## config.mk

```make
export PLATFORM = ihp-sg13g2
export DESIGN_NAME = spi_flash_reader
export DESIGN_NICKNAME = d
export VERILOG_FILES = /design/src/rtl/spi_flash_reader.sv
export SDC_FILE = /design/constraint.sdc
export NUM_CORES = 1
export LEC_CHECK = 0
export BUFFER_PORTS_ARGS = -buffer_cell sg13g2_buf_1
export CORE_ASPECT_RATIO = 1.25
export CORE_MARGIN = 20
export CORE_UTILIZATION = 57
export CTS_CLUSTER_DIAMETER = 120
export DETAILED_ROUTE_END_ITERATION = 8
export PLACE_DENSITY = 0.86
export SLEW_MARGIN = 15
export SYNTH_ARGS = -nofsm -noshare
export SYNTH_HDL_FRONTEND = slang
export SYNTH_SLANG_ARGS = --single-unit
```

## constraint.sdc

```tcl
create_clock -name clk_in -period 1.27 [get_ports clk_in]
set_clock_uncertainty 0.1 [all_clocks]
set_input_delay 0.127 -clock clk_in [delete_from_list [all_inputs] [get_ports clk_in]]
set_output_delay 0.127 -clock clk_in [all_outputs]
set_load 0.02 [all_outputs]
```

## src/rtl/spi_flash_reader.sv

```systemverilog
// spi_flash_reader
// Sequencer that sits upstream of a byte-level SPI engine. On a start request
// it holds the engine enabled (CS low) and sends the read opcode and the
// address, MSB first. It then clocks dummy 8'h00 bytes and streams each
// received byte out on a valid/ready interface. Backpressure is lossless:
// while the consumer stalls, SCK idles and CS stays low.
//
// Optional feature macro: FLASH_FAST_READ_EN
//   defined   : opcode 8'h0B followed by one 8'h00 dummy byte after the address
//   undefined : opcode READ_CMD, no dummy byte
module spi_flash_reader #(
    parameter int         ADDR_W   = 24,
    parameter int         LEN_W    = 16,
    parameter logic [7:0] READ_CMD = 8'h03
) (
    input  logic              clk_in,
    input  logic              reset,
    input  logic              start,
    input  logic [ADDR_W-1:0] start_addr,
    input  logic [LEN_W-1:0]  length,
    output logic [7:0]        out_data,
    output logic              out_valid,
    input  logic              out_ready,
    output logic              done,
    output logic              busy_out,
    output logic              spi_enabled,
    output logic [7:0]        spi_data_in,
    output logic              spi_continue_read,
    input  logic [7:0]        spi_data_out,
    input  logic              spi_busy
);

    localparam int NA = ADDR_W / 8;

`ifdef FLASH_FAST_READ_EN
    localparam logic [7:0] CMD = 8'h0B;
    localparam int         HDR = NA + 2;
`else
    localparam logic [7:0] CMD = READ_CMD;
    localparam int         HDR = NA + 1;
`endif

    // Wide enough to hold HDR itself, which marks the data phase
    localparam int IW = $clog2(HDR + 1);

    typedef enum logic [2:0] {
        IDLE,
        FIRST,
        KICK,
        WAIT_HI,
        WAIT_LO,
        PRESENT,
        FINISH
    } state_t;

    state_t            state_reg;
    logic [ADDR_W-1:0] addr_reg;
    logic [LEN_W-1:0]  rem_reg;
    // Index of the byte currently on the wire; saturates at HDR in the data phase
    logic [IW-1:0]     idx_reg;

    logic [HDR-1:0][7:0] hdr_bytes;
    logic [IW-1:0]       idx_next;
    logic [7:0]          tx_next;

    // Header byte table: opcode, address bytes MSB first, optional dummy byte
    assign hdr_bytes[0] = CMD;
    generate
        for (genvar gi = 0; gi < NA; gi++) begin : g_addr_bytes
            assign hdr_bytes[gi + 1] = addr_reg[ADDR_W - 1 - 8 * gi -: 8];
        end
`ifdef FLASH_FAST_READ_EN
        for (genvar gi = NA + 1; gi < HDR; gi++) begin : g_dummy_bytes
            assign hdr_bytes[gi] = 8'h00;
        end
`endif
    endgenerate

    assign idx_next = idx_reg + IW'(1);

    // Byte to shift out next: remaining header byte, or 8'h00 once reading data
    always_comb begin
        tx_next = 8'h00;
        for (int i = 0; i < HDR; i++) begin
            if (idx_next == IW'(i)) begin
                tx_next = hdr_bytes[i];
            end
        end
    end

    // Transaction sequencer with registered outputs
    always_ff @(posedge clk_in) begin
        if (reset) begin
            state_reg         <= IDLE;
            addr_reg          <= '0;
            rem_reg           <= '0;
            idx_reg           <= '0;
            out_data          <= 8'h00;
            out_valid         <= 1'b0;
            done              <= 1'b0;
            busy_out          <= 1'b0;
            spi_enabled       <= 1'b0;
            spi_data_in       <= 8'h00;
            spi_continue_read <= 1'b0;
        end else begin
            // Single-cycle strobes
            spi_continue_read <= 1'b0;
            done              <= 1'b0;

            case (state_reg)
                IDLE: begin
                    if (start) begin
                        busy_out <= 1'b1;
                        if (length != '0) begin
                            addr_reg    <= start_addr;
                            rem_reg     <= length;
                            idx_reg     <= '0;
                            spi_enabled <= 1'b1;
                            spi_data_in <= CMD;
                            state_reg   <= FIRST;
                        end else begin
                            // Zero-length request: report completion without touching CS
                            done      <= 1'b1;
                            state_reg <= FINISH;
                        end
                    end
                end

                // The engine starts the opcode byte from the enable edge alone
                FIRST: begin
                    state_reg <= WAIT_HI;
                end

                // continue_read was raised on entry; it drops by default here
                KICK: begin
                    state_reg <= WAIT_HI;
                end

                WAIT_HI: begin
                    if (spi_busy) begin
                        state_reg <= WAIT_LO;
                    end
                end

                WAIT_LO: begin
                    if (!spi_busy) begin
                        if (idx_reg < IW'(HDR)) begin
                            // Header byte finished; its received data is meaningless
                            idx_reg           <= idx_next;
                            spi_data_in       <= tx_next;
                            spi_continue_read <= 1'b1;
                            state_reg         <= KICK;
                        end else begin
                            out_data  <= spi_data_out;
                            out_valid <= 1'b1;
                            state_reg <= PRESENT;
                        end
                    end
                end

                // Hold the byte until accepted; SCK stays idle meanwhile
                PRESENT: begin
                    if (out_ready) begin
                        out_valid <= 1'b0;
                        rem_reg   <= rem_reg - LEN_W'(1);
                        if (rem_reg == LEN_W'(1)) begin
                            spi_enabled <= 1'b0;
                            done        <= 1'b1;
                            state_reg   <= FINISH;
                        end else begin
                            spi_data_in       <= 8'h00;
                            spi_continue_read <= 1'b1;
                            state_reg         <= KICK;
                        end
                    end
                end

                // CS is high for this cycle, guaranteeing minimum deselect time
                FINISH: begin
                    busy_out    <= 1'b0;
                    spi_enabled <= 1'b0;
                    spi_data_in <= 8'h00;
                    state_reg   <= IDLE;
                end

                default: begin
                    state_reg <= IDLE;
                end
            endcase
        end
    end

endmodule

```

==> metrics.txt, run 1 <==
Final Cycle Share=105.9%; Cell Rows=31; largest net degree at the start of global routing=17; vias per cell=approximately 5.8; clock transition at the registers of the reported paths=around 0.03 ns; number of remaining DRC errors=0; Yosys warning count=1; CTS tree=built; WP data arrival=1.42 ns; Cell variety after synth=31; Setup Viol. Count Final=15; Ant. Diodes=0; H-tree Lvls=4; maximum clock frequency=743.8 MHz; cell internal pwr=around 4800 uW; crit end category=register; Reg power frac=a little over 50%; routed length on Metal2=approximately 9700 microns; Crit-path slowest cell=nor4_2; largest family of logic cells by synthesized area=simple AND/OR/NAND/NOR gates; DRT Pass-1 Iters=4; CP required=1.35 ns; sequential area share after synthesis=47.30%; CP cell instances=nor4_2 > nand4_1 > buf_1 > nor2_1 > a22oi_1 > a221oi_1; area grow syn2layout=38.27%; Compound-Gate Fraction of Synth Area=roughly 16%; Final nets=763; initial core utilization=about three fifths; Logic pwr share=a little under a quarter; Placer Congestion=around 0.52; fin area=around 9600 sq um; r2r endpoint=state_reg[2]; Critical Path Sink=state_reg[2]; violations in the final reports=max-fanout violations, negative setup slack; DRT antenna net count=0; post-synthesis xor/xnor area fraction=0.2092%; Ports=74; I/O Buffers=73; Crit Path Max Fanout=2; Worst Reg2Reg Path Length in Cells=6; Overflow after GRT=0; Worst Setup Slack, final=-0.07448 ns; power density over the cells=658.2 nW/um^2; reg-to-reg setup timing slack=-0.07 ns; Die ar.=22660 sq um; simple-gate share of the synthesized area=between 20 and 25%; Metal3 Routed Length=about 5700 microns; total power draw=6316 uW; core area=11530 sq um; Die Ht=approximately 160 microns; initial antenna violation count=0; Top Metal Used=Metal5; WL/cell=approximately 23 microns; Clock Latency Late Sink=around 0.33 ns; Metal4 Routed Length=roughly 1300 microns; Tmin final=1.344 ns; max-fanout violation count=1; Hold Crit Class=input pin to register; Worst path max stage delay=0.21 ns; Sw Share=~24%; Total Wirelength=about 17000 microns; Clock Path Buffers=2; CTS Sinks=67; Placed Area=8377 sq um; status=finished with violations; initial DRC count=roughly 320; tap cells=0; Switch Pwr=roughly 1500 uW; synthesized instance count=441; Root Driver=buf_4; FF-to-FF Start=rem_reg[7]; FF+latch count, synth=67; CP Launch Point=rem_reg[7]; Slew headroom=between 80% and 90%; unrepaired setup endpoints after global routing=true; layout cell share with drive strength beyond 1=9.709%; Lkg Pwr=0.1867 uW; GRT Total Usage=9.839%; mux share of post-synthesis cell area=about 7.3%; number of CTS-inserted buffers=17; detailed placement HPWL=approximately 12000 microns; crit path kind=register to register; # Max-Cap Violations=0; first-pass GRT wire length=between 20000 and 30000 microns; number of global-route vias before repair=between 3000 and 4000; Fin. Hold Viols=0; Clk pwr share=between 20% and 30%; DIE WIDTH=approximately 140 microns; Syn Area/Cell=between 15 and 20 sq um; Post-Syn Area=6940 sq um; max reg flops=24; max-slew violations=0; vias=approximately 4200; actual slew at the worst max-slew pin=~0.27 ns; Critical Path Source Type=register; maximum VDD drop=about 8.8 mV
## logic make-up (layout without fill, tap and decap cells)
| group | after synthesis | after routing |
|---|---|---|
| other cells | 1 | 67 |
| xor+xnor | 1 | 1 |
| mux | 28 | 28 |
| simple gates | 179 | 179 |
| flops | 67 | 67 |
| compound gates | 116 | 116 |
| buf+inv | 49 | 263 |
## worst min path at each step
stage / cells past startpoint / start / endpoint
finish: 4 / out_ready / out_valid
global route: 4 / length[0] / rem_reg[0]
CTS: 4 / length[0] / rem_reg[0]
detailed placement: 2 / addr_reg[2] / addr_reg[2]
global placement: 2 / addr_reg[19] / addr_reg[19]
floorplan: 2 / start_addr[0] / addr_reg[0]
## Yosys cell counts
master,n,area share [%]
xor2_1,1,0.21
nor3_2,1,0.24
nand2_1,66,6.9
nand3_1,6,0.78
nand3b_1,1,0.18
mux2_1,28,7.3
nor4_1,8,1.3
buf_8,2,0.68
dfrbpq_1,67,47
nor2b_1,17,2.2
and3_1,2,0.37
buf_2,8,1.0
nand4_1,5,0.78
nor2_2,1,0.16
nor4_2,3,0.94
a21o_1,7,1.3
or4_2,1,0.24
nor3_1,9,1.2
a221oi_1,5,1.0
nor2_1,29,3.0
buf_1,15,1.6
or4_1,2,0.42
a21oi_1,57,7.5
or2_1,7,0.92
o21ai_1,30,3.9
buf_4,9,1.9
inv_1,15,1.2
tiehi,1,0.10
nand2b_1,5,0.65
and2_1,16,2.1
a22oi_1,17,2.7
## worst max-delay path, delay by kind of cell (launching register included)
kind	cells	cell delay, ns
buffers and inverters	1	0.13
and+or+nand+nor	3	0.51
DFF	1	0.19
AOI/OAI and AO/OA	2	0.26
## power by group through the flow
| stage | registers [uW] | clock network [uW] | logic, uW |
|---|---|---|---|
| after floorplan | 3280 | 0 | 847 |
| after global placement | 3270 | 0 | 1180 |
| after detailed placement | 3280 | 0 | 1220 |
| after CTS | 3250 | 1620 | 1310 |
| after global routing | 3280 | 1720 | 1560 |
| final | 3270 | 1600 | 1450 |
## cell type report
class	count	area (sq um)
tie	67	486.3
fill	456	1934
clock buffer	17	391.9
inverter	15	81.65
timing repair buffer	218	1990
sequential	67	3295
clock inverter	13	70.76
multi-input combinational	324	3280
## layer usage
layer	vias up	GRT usage, %
Metal2	1872	29.97
Metal1	2072	-
Metal4	4	0.2090
Metal3	212	11.77
Metal5	-	0
## through the flow
step                instances  hold WS (ns)  TNS (ns)  utilization, %  setup WS, ns
detailed placement        644        0.1955    -8.656           72.65       -0.2087
global route              721       0.01595    -1.819           83.23       -0.1385
finish                    721       0.02908   -0.7014           83.23      -0.07448
floorplan                 507        0.1328         0               -        0.1059
CTS                       710       0.01889   -0.4804           81.73      -0.06035
global placement          644        0.1877    -8.442           72.65       -0.2144
## layout by cell type (no fill, tap or decap), types with 17 or more instances in the layout
cell,count
dfrbpq_1,60
buf_8,17
o21ai_1,30
nor2_1,26
buf_1,158
buf_2,18
mux2_1,28
nand2_1,65
inv_1,28
a22oi_1,17
a21oi_1,55
tiehi,67
dlygate4sd3_1,34
## repair_timing
item,CTS,global route
endpoints found under the hold margin,35,0
hold buffers,34,0
setup buffers,2,12
setup endpoints to repair,21,47
pin swaps,8,16
resized for setup,5,24
No activity file was read; power rests on OpenSTA's default activity.
==> run 2: changes to the inputs <==
- BUFFER_PORTS_ARGS: -buffer_cell sg13g2_buf_1 -> -buffer_cell sg13g2_buf_2
==> metrics.txt, run 2 (same netlist as run 1, synthesis figures left out) <==
status=finished with violations; violations in the final reports=max-fanout violations, negative setup slack; Ports=74 (unchanged); Cell Rows=31 (unchanged); dominant delay contributor by cell family on the critical path=simple AND/OR/NAND/NOR gates; cell internal pwr=4855 uW (+1.3%); Buf+Inv Stages, Crit Path=4 (+3); DRT antenna net count=0 (unchanged); Die Ht=163.4 microns (unchanged); max-slew violations=0 (unchanged); Hold Crit Depth=4 (unchanged); CTS Sinks=67 (unchanged); max-fanout violation count=1 (unchanged); Worst path max stage delay=0.23 ns (+0.02 ns); Reg power frac=50.9% (-0.8 points); setup TNS=-0.9897 ns (-0.2883 ns); CP cell instances=buf_2 > buf_8 > or4_1 > buf_2 > buf_1 > nor3_2 > a22oi_1 > or2_1 > a21oi_1; Total Wirelength=17000 microns (+2.0%); vias=4169 (+0.22%); core area=11530 sq um (unchanged); Placer Congestion=0.5195 (-0.46%); maximum VDD drop=9.238 mV (+5.4%); clock transition at the registers of the reported paths=0.03 ns (about the same); Switch Pwr=1556 uW (+2.2%); Clock Path Buffers=2 (unchanged); largest net degree at the start of global routing=17 (unchanged); dpl cells=643 (-0.16%); crit path kind=register to register; initial antenna violation count=0 (unchanged); H-tree Lvls=4 (unchanged); initial core utilization=60.19% (unchanged); actual slew at the worst max-slew pin=0.2861 ns (+0.01189 ns); hold_sp=length[14]; Final nets=759 (-0.52%); max reg flops=24 (unchanged); Util after Layout=85.21% (+2.0 points); tap cells=0 (unchanged); Most Frequent Cell on Critical Path=buf_2; Final Cycle Share=107.2% (+1.4 points); Crit Path Max Fanout=2 (unchanged); Levels on crit path=9 (+3); most frequent cells in the layout=buf_2 (89), buf_1 (75), tiehi (67), nand2_1 (64), dfrbpq_1 (62); unrepaired setup endpoints after global routing=true; Tmin final=1.362 ns (+0.01743 ns); Logic pwr share=23.8% (+0.9 points); GRT Total Usage=10.13% (+0.29 points); first-pass GRT wire length=25960 microns (+3.8%); vias per cell=5.815 (+0.78%); Slew headroom=88.59% (-0.47 points); CP required=1.37 ns (+0.02 ns); DIE WIDTH=138.7 microns (unchanged); Layout fillers=400 (-12%); Worst Reg2Reg Path Length in Cells=9 (+3); maximum clock frequency=734.3 MHz (-1.3%); initial DRC count=376 (+17%); Overflow after GRT=0 (unchanged); Hold Crit Class=input pin to register; Clock Latency Late Sink=0.33 ns (about the same); number of global-route vias before repair=3961 (+3.5%); Worst Setup Slack, final=-0.09191 ns (-0.01743 ns); DRT Pass-1 Iters=5 (+1); Critical Path Source Type=register; Ant. Diodes=0 (unchanged); FF-to-FF Start=rem_reg[7]; # Max-Cap Violations=0 (unchanged); Root Driver=buf_4; Fin. Hold Viols=0 (unchanged); I/O Buffers=73 (unchanged); Finished Layout Cells=717 (-0.55%); CP Launch Point=rem_reg[7]; layout cell share with drive strength beyond 1=20.92% (+11 points); Setup Viol. Count Final=18 (+3); WP data arrival=1.46 ns (+0.04 ns); Clk pwr share=25.2% (-0.2 points); power density over the cells=652.6 nW/um^2 (-0.86%); number of remaining DRC errors=0 (unchanged); number of CTS-inserted buffers=17 (unchanged); area grow syn2layout=41.57%; Crit-path slowest cell=or4_1; Sw Share=24.27% (+0.17 points); commonest non-fill, non-tap cell in the layout=buf_2; crit end category=register; Die ar.=22660 sq um (unchanged); CTS tree=built; WL/cell=23.71 microns (+2.6%); detailed placement HPWL=12290 microns (+5.7%); Lkg Pwr=0.1875 uW (+0.42%)
-- run 2: timing repair --
action,CTS,global route
endpoints found under the hold margin,43,0
pin swaps,9,21
gates resized for setup,8,30
setup endpoints to repair,15,52
setup buffers,3,5
hold buffers,38,0
-- run 2: power groups by stage --
stage / combinational [uW] / clock [uW] / sequential, uW
floorplan: 847 / 0 / 3280
global placement: 1240 / 0 / 3280
detailed placement: 1290 / 0 / 3290
CTS: 1400 / 1640 / 3260
global route: 1650 / 1730 / 3280
finish: 1530 / 1620 / 3270
-- run 2: per-layer routing --
| layer | GRT usage, % | share of wire [%] | routed length, microns |
|---|---|---|---|
| Metal2 | 30.39 | 56 | 9460 |
| Metal3 | 12.53 | 35 | 6034 |
| Metal4 | 0.1463 | 8.8 | 1493 |
| Metal5 | 0 | 0.065 | 11 |
-- run 2: worst paths after layout --
kind | end | slack (ns)
worst min register to register | addr_reg[4] | 0.20
worst max register to register | rem_reg[8] | -0.09
worst min-delay path | rem_reg[14] | 0.03
worst max-delay path | rem_reg[8] | -0.09
-- run 2: worst register-to-register path: stages, from the launching register on --
cell	delay (ns)
dfrbpq_2	0.19
buf_2	0.08
buf_8	0.07
or4_1	0.23
buf_2	0.10
buf_1	0.07
nor3_2	0.12
a22oi_1	0.08
or2_1	0.13
a21oi_1	0.06
-- run 2: per-stage QoR --
step	hold slack [ns]	cell area (sq um)	total power, uW	setup slack, ns
floorplan	0.1328	7419	4124	0.1059
global placement	0.1854	8549	4517	-0.1165
detailed placement	0.1925	8549	4578	-0.1687
CTS	0.01435	9667	6298	-0.06951
global route	0.008599	9825	6656	-0.1588
finish	0.02874	9825	6411	-0.09191
-- run 2: cell type report --
type,instances,area (sq um),area share (%)
multi-input combinational,324,3311,33.70
sequential,67,3291,33.50
timing repair buffer,214,2192,22.31
tie,67,486.3,4.949
clock buffer,17,391.9,3.989
inverter,15,81.65,0.8310
clock inverter,13,70.76,0.7202
==> run 3: changes to the inputs <==
- RECOVER_POWER: default -> 25
==> metrics.txt, run 3 (same netlist as run 1, synthesis figures left out) <==
vias per cell=5.782 (-0.55%); DIE WIDTH=138.7 microns (unchanged); reg-to-reg setup timing slack=-0.09 ns (about the same); Most Frequent Cell on Critical Path=buf_2; maximum clock frequency=735.5 MHz (+0.17%); CP required=1.35 ns (-0.02 ns); max reg flops=24 (unchanged); largest net degree at the start of global routing=17 (unchanged); WHS=0.02926 ns (+0.0005144 ns); Buf+Inv Stages, Crit Path=3 (-1); Ports=74 (unchanged); Ant. Diodes=0 (unchanged); Clk pwr share=25.3% (about the same); violations in the final reports=max-fanout violations, negative setup slack; CTS Sinks=67 (unchanged); max-slew violations=0 (unchanged); detailed placement HPWL=12290 microns (unchanged); max-fanout violation count=1 (unchanged); Switch Pwr=1558 uW (+0.13%); Root Driver=buf_4; Die ar.=22660 sq um (unchanged); dpl cells=643 (unchanged); Logic pwr share=23.7% (about the same); Clock Path Buffers=2 (unchanged); status=finished with violations; Final Cycle Share=107.1% (-0.18 points); number of global-route vias before repair=3961 (unchanged); total power draw=6405 uW (about the same); Util after Layout=84.96% (-0.25 points); CTS tree=built; # Max-Cap Violations=0 (unchanged); commonest non-fill, non-tap cell in the layout=buf_1; Hold Crit Class=input pin to register; initial antenna violation count=0 (unchanged); most frequent cells in the layout=buf_1 (91), buf_2 (73), tiehi (67), nand2_1 (64), dfrbpq_1 (62); Cell Rows=31 (unchanged); Total Wirelength=16950 microns (-0.28%); Tmin final=1.360 ns (-0.002337 ns); I/O Buffers=73 (unchanged); actual slew at the worst max-slew pin=0.2837 ns (-0.002427 ns); Fin. Hold Viols=0 (unchanged); GRT Total Usage=10.13% (unchanged); Metal2 Use GR=30.39% (unchanged); Worst Setup Slack, final=-0.08957 ns (+0.002337 ns); DRT antenna net count=0 (unchanged); crit end category=register; unrepaired setup endpoints after global routing=true; DRT Pass-1 Iters=5 (unchanged); cell internal pwr=4847 uW (-0.17%); clock transition at the registers of the reported paths=0.03 ns (about the same); tap cells=0 (unchanged); vias=4146 (-0.55%); WL/cell=23.64 microns (-0.28%); dominant delay contributor by cell family on the critical path=simple AND/OR/NAND/NOR gates; first-pass GRT wire length=25960 microns (unchanged); layout cell share with drive strength beyond 1=18.69% (-2.2 points); Reg power frac=51.0% (about the same); Placer Congestion=0.5195 (unchanged); Worst path max stage delay=0.23 ns (about the same); WP data arrival=1.44 ns (-0.02 ns); Crit Path Max Fanout=4 (+2); area grow syn2layout=41.15%; Metal3 usage=12.53% (unchanged); power density over the cells=653.8 nW/um^2 (+0.20%); initial DRC count=366 (-2.7%); maximum VDD drop=8.161 mV (-12%); Crit-path slowest cell=or4_1; Slew headroom=88.69% (+0.097 points); crit path kind=register to register; number of CTS-inserted buffers=17 (unchanged); Final nets=759 (unchanged); Sw Share=24.33% (+0.055 points); Metal4 Use GR=0.1463% (unchanged); initial core utilization=60.19% (unchanged); Clock Latency Late Sink=0.33 ns (about the same); Die Ht=163.4 microns (unchanged); GRT Max-Usage Layer=Metal2; number of remaining DRC errors=0 (unchanged); Overflow after GRT=0 (unchanged); Lkg Pwr=0.1865 uW (-0.53%); H-tree Lvls=4 (unchanged); Finished Layout Cells=717 (unchanged); core area=11530 sq um (unchanged); Setup Viol. Count Final=17 (-1); pre-CTS WS=-0.1687 ns (unchanged); CP cell instances=buf_2 > buf_8 > or4_1 > buf_2 > nor2_2 > a21o_1 > a21oi_2 > nor4_2; Critical Path Source Type=register
run 3: layout make-up:
cell class / instances / area [sq um]
multi-input cells: 324 / 3311
clock inverters: 13 / 70.76
clock buffers: 17 / 391.9
tie cells: 67 / 486.3
inverters: 15 / 81.65
repair buffers: 214 / 2163
fillers: 413 / 1735
flip-flops and latches: 67 / 3291
run 3: per-layer routing:
metal   up-vias  wire length (microns)
Metal4        3                   1448
Metal1     2054                      -
Metal3      237                   6017
Metal5        -                     10
Metal2     1852                   9476
run 3: through the flow:
step,TNS (ns),instance area [sq um]
after detailed placement,-3.259,8549
after global placement,-3.448,8549
after CTS,-0.4742,9667
final,-0.9806,9796
after floorplan,0,7419
after global routing,-2.171,9796
run 3: what timing repair did:
| item | 4_1_cts | 5_1_grt |
|---|---|---|
| endpoints found under the hold margin | 43 | 0 |
| endpoints found under the setup margin | 15 | 52 |
| hold buffers | 38 | 0 |
| setup buffers | 3 | 5 |
| pin swaps | 9 | 21 |
| gates resized for setup | 8 | 30 |
run 3: path summary, 6_finish.rpt:
path                                     to  depth (start not counted)         from
worst max-delay path            rem_reg[11]                          8   rem_reg[7]
worst min-delay path            rem_reg[14]                          4   length[14]
worst max register to register  rem_reg[11]                          8   rem_reg[7]
worst min register to register  addr_reg[4]                          2  addr_reg[4]
run 3: tightest hold or removal path: stages:
cell	delay (ns)
buf_2	0.07
and2_1	0.08
o21ai_1	0.09
a21oi_1	0.05
run 3: power groups by stage:
stage	sequential (uW)	clock, uW	combinational, uW
2_1_floorplan	3280	0	847
6_report	3270	1620	1520
5_1_grt	3280	1730	1640
4_1_cts	3260	1640	1400
3_5_place_dp	3290	0	1290
3_3_place_gp	3280	0	1240
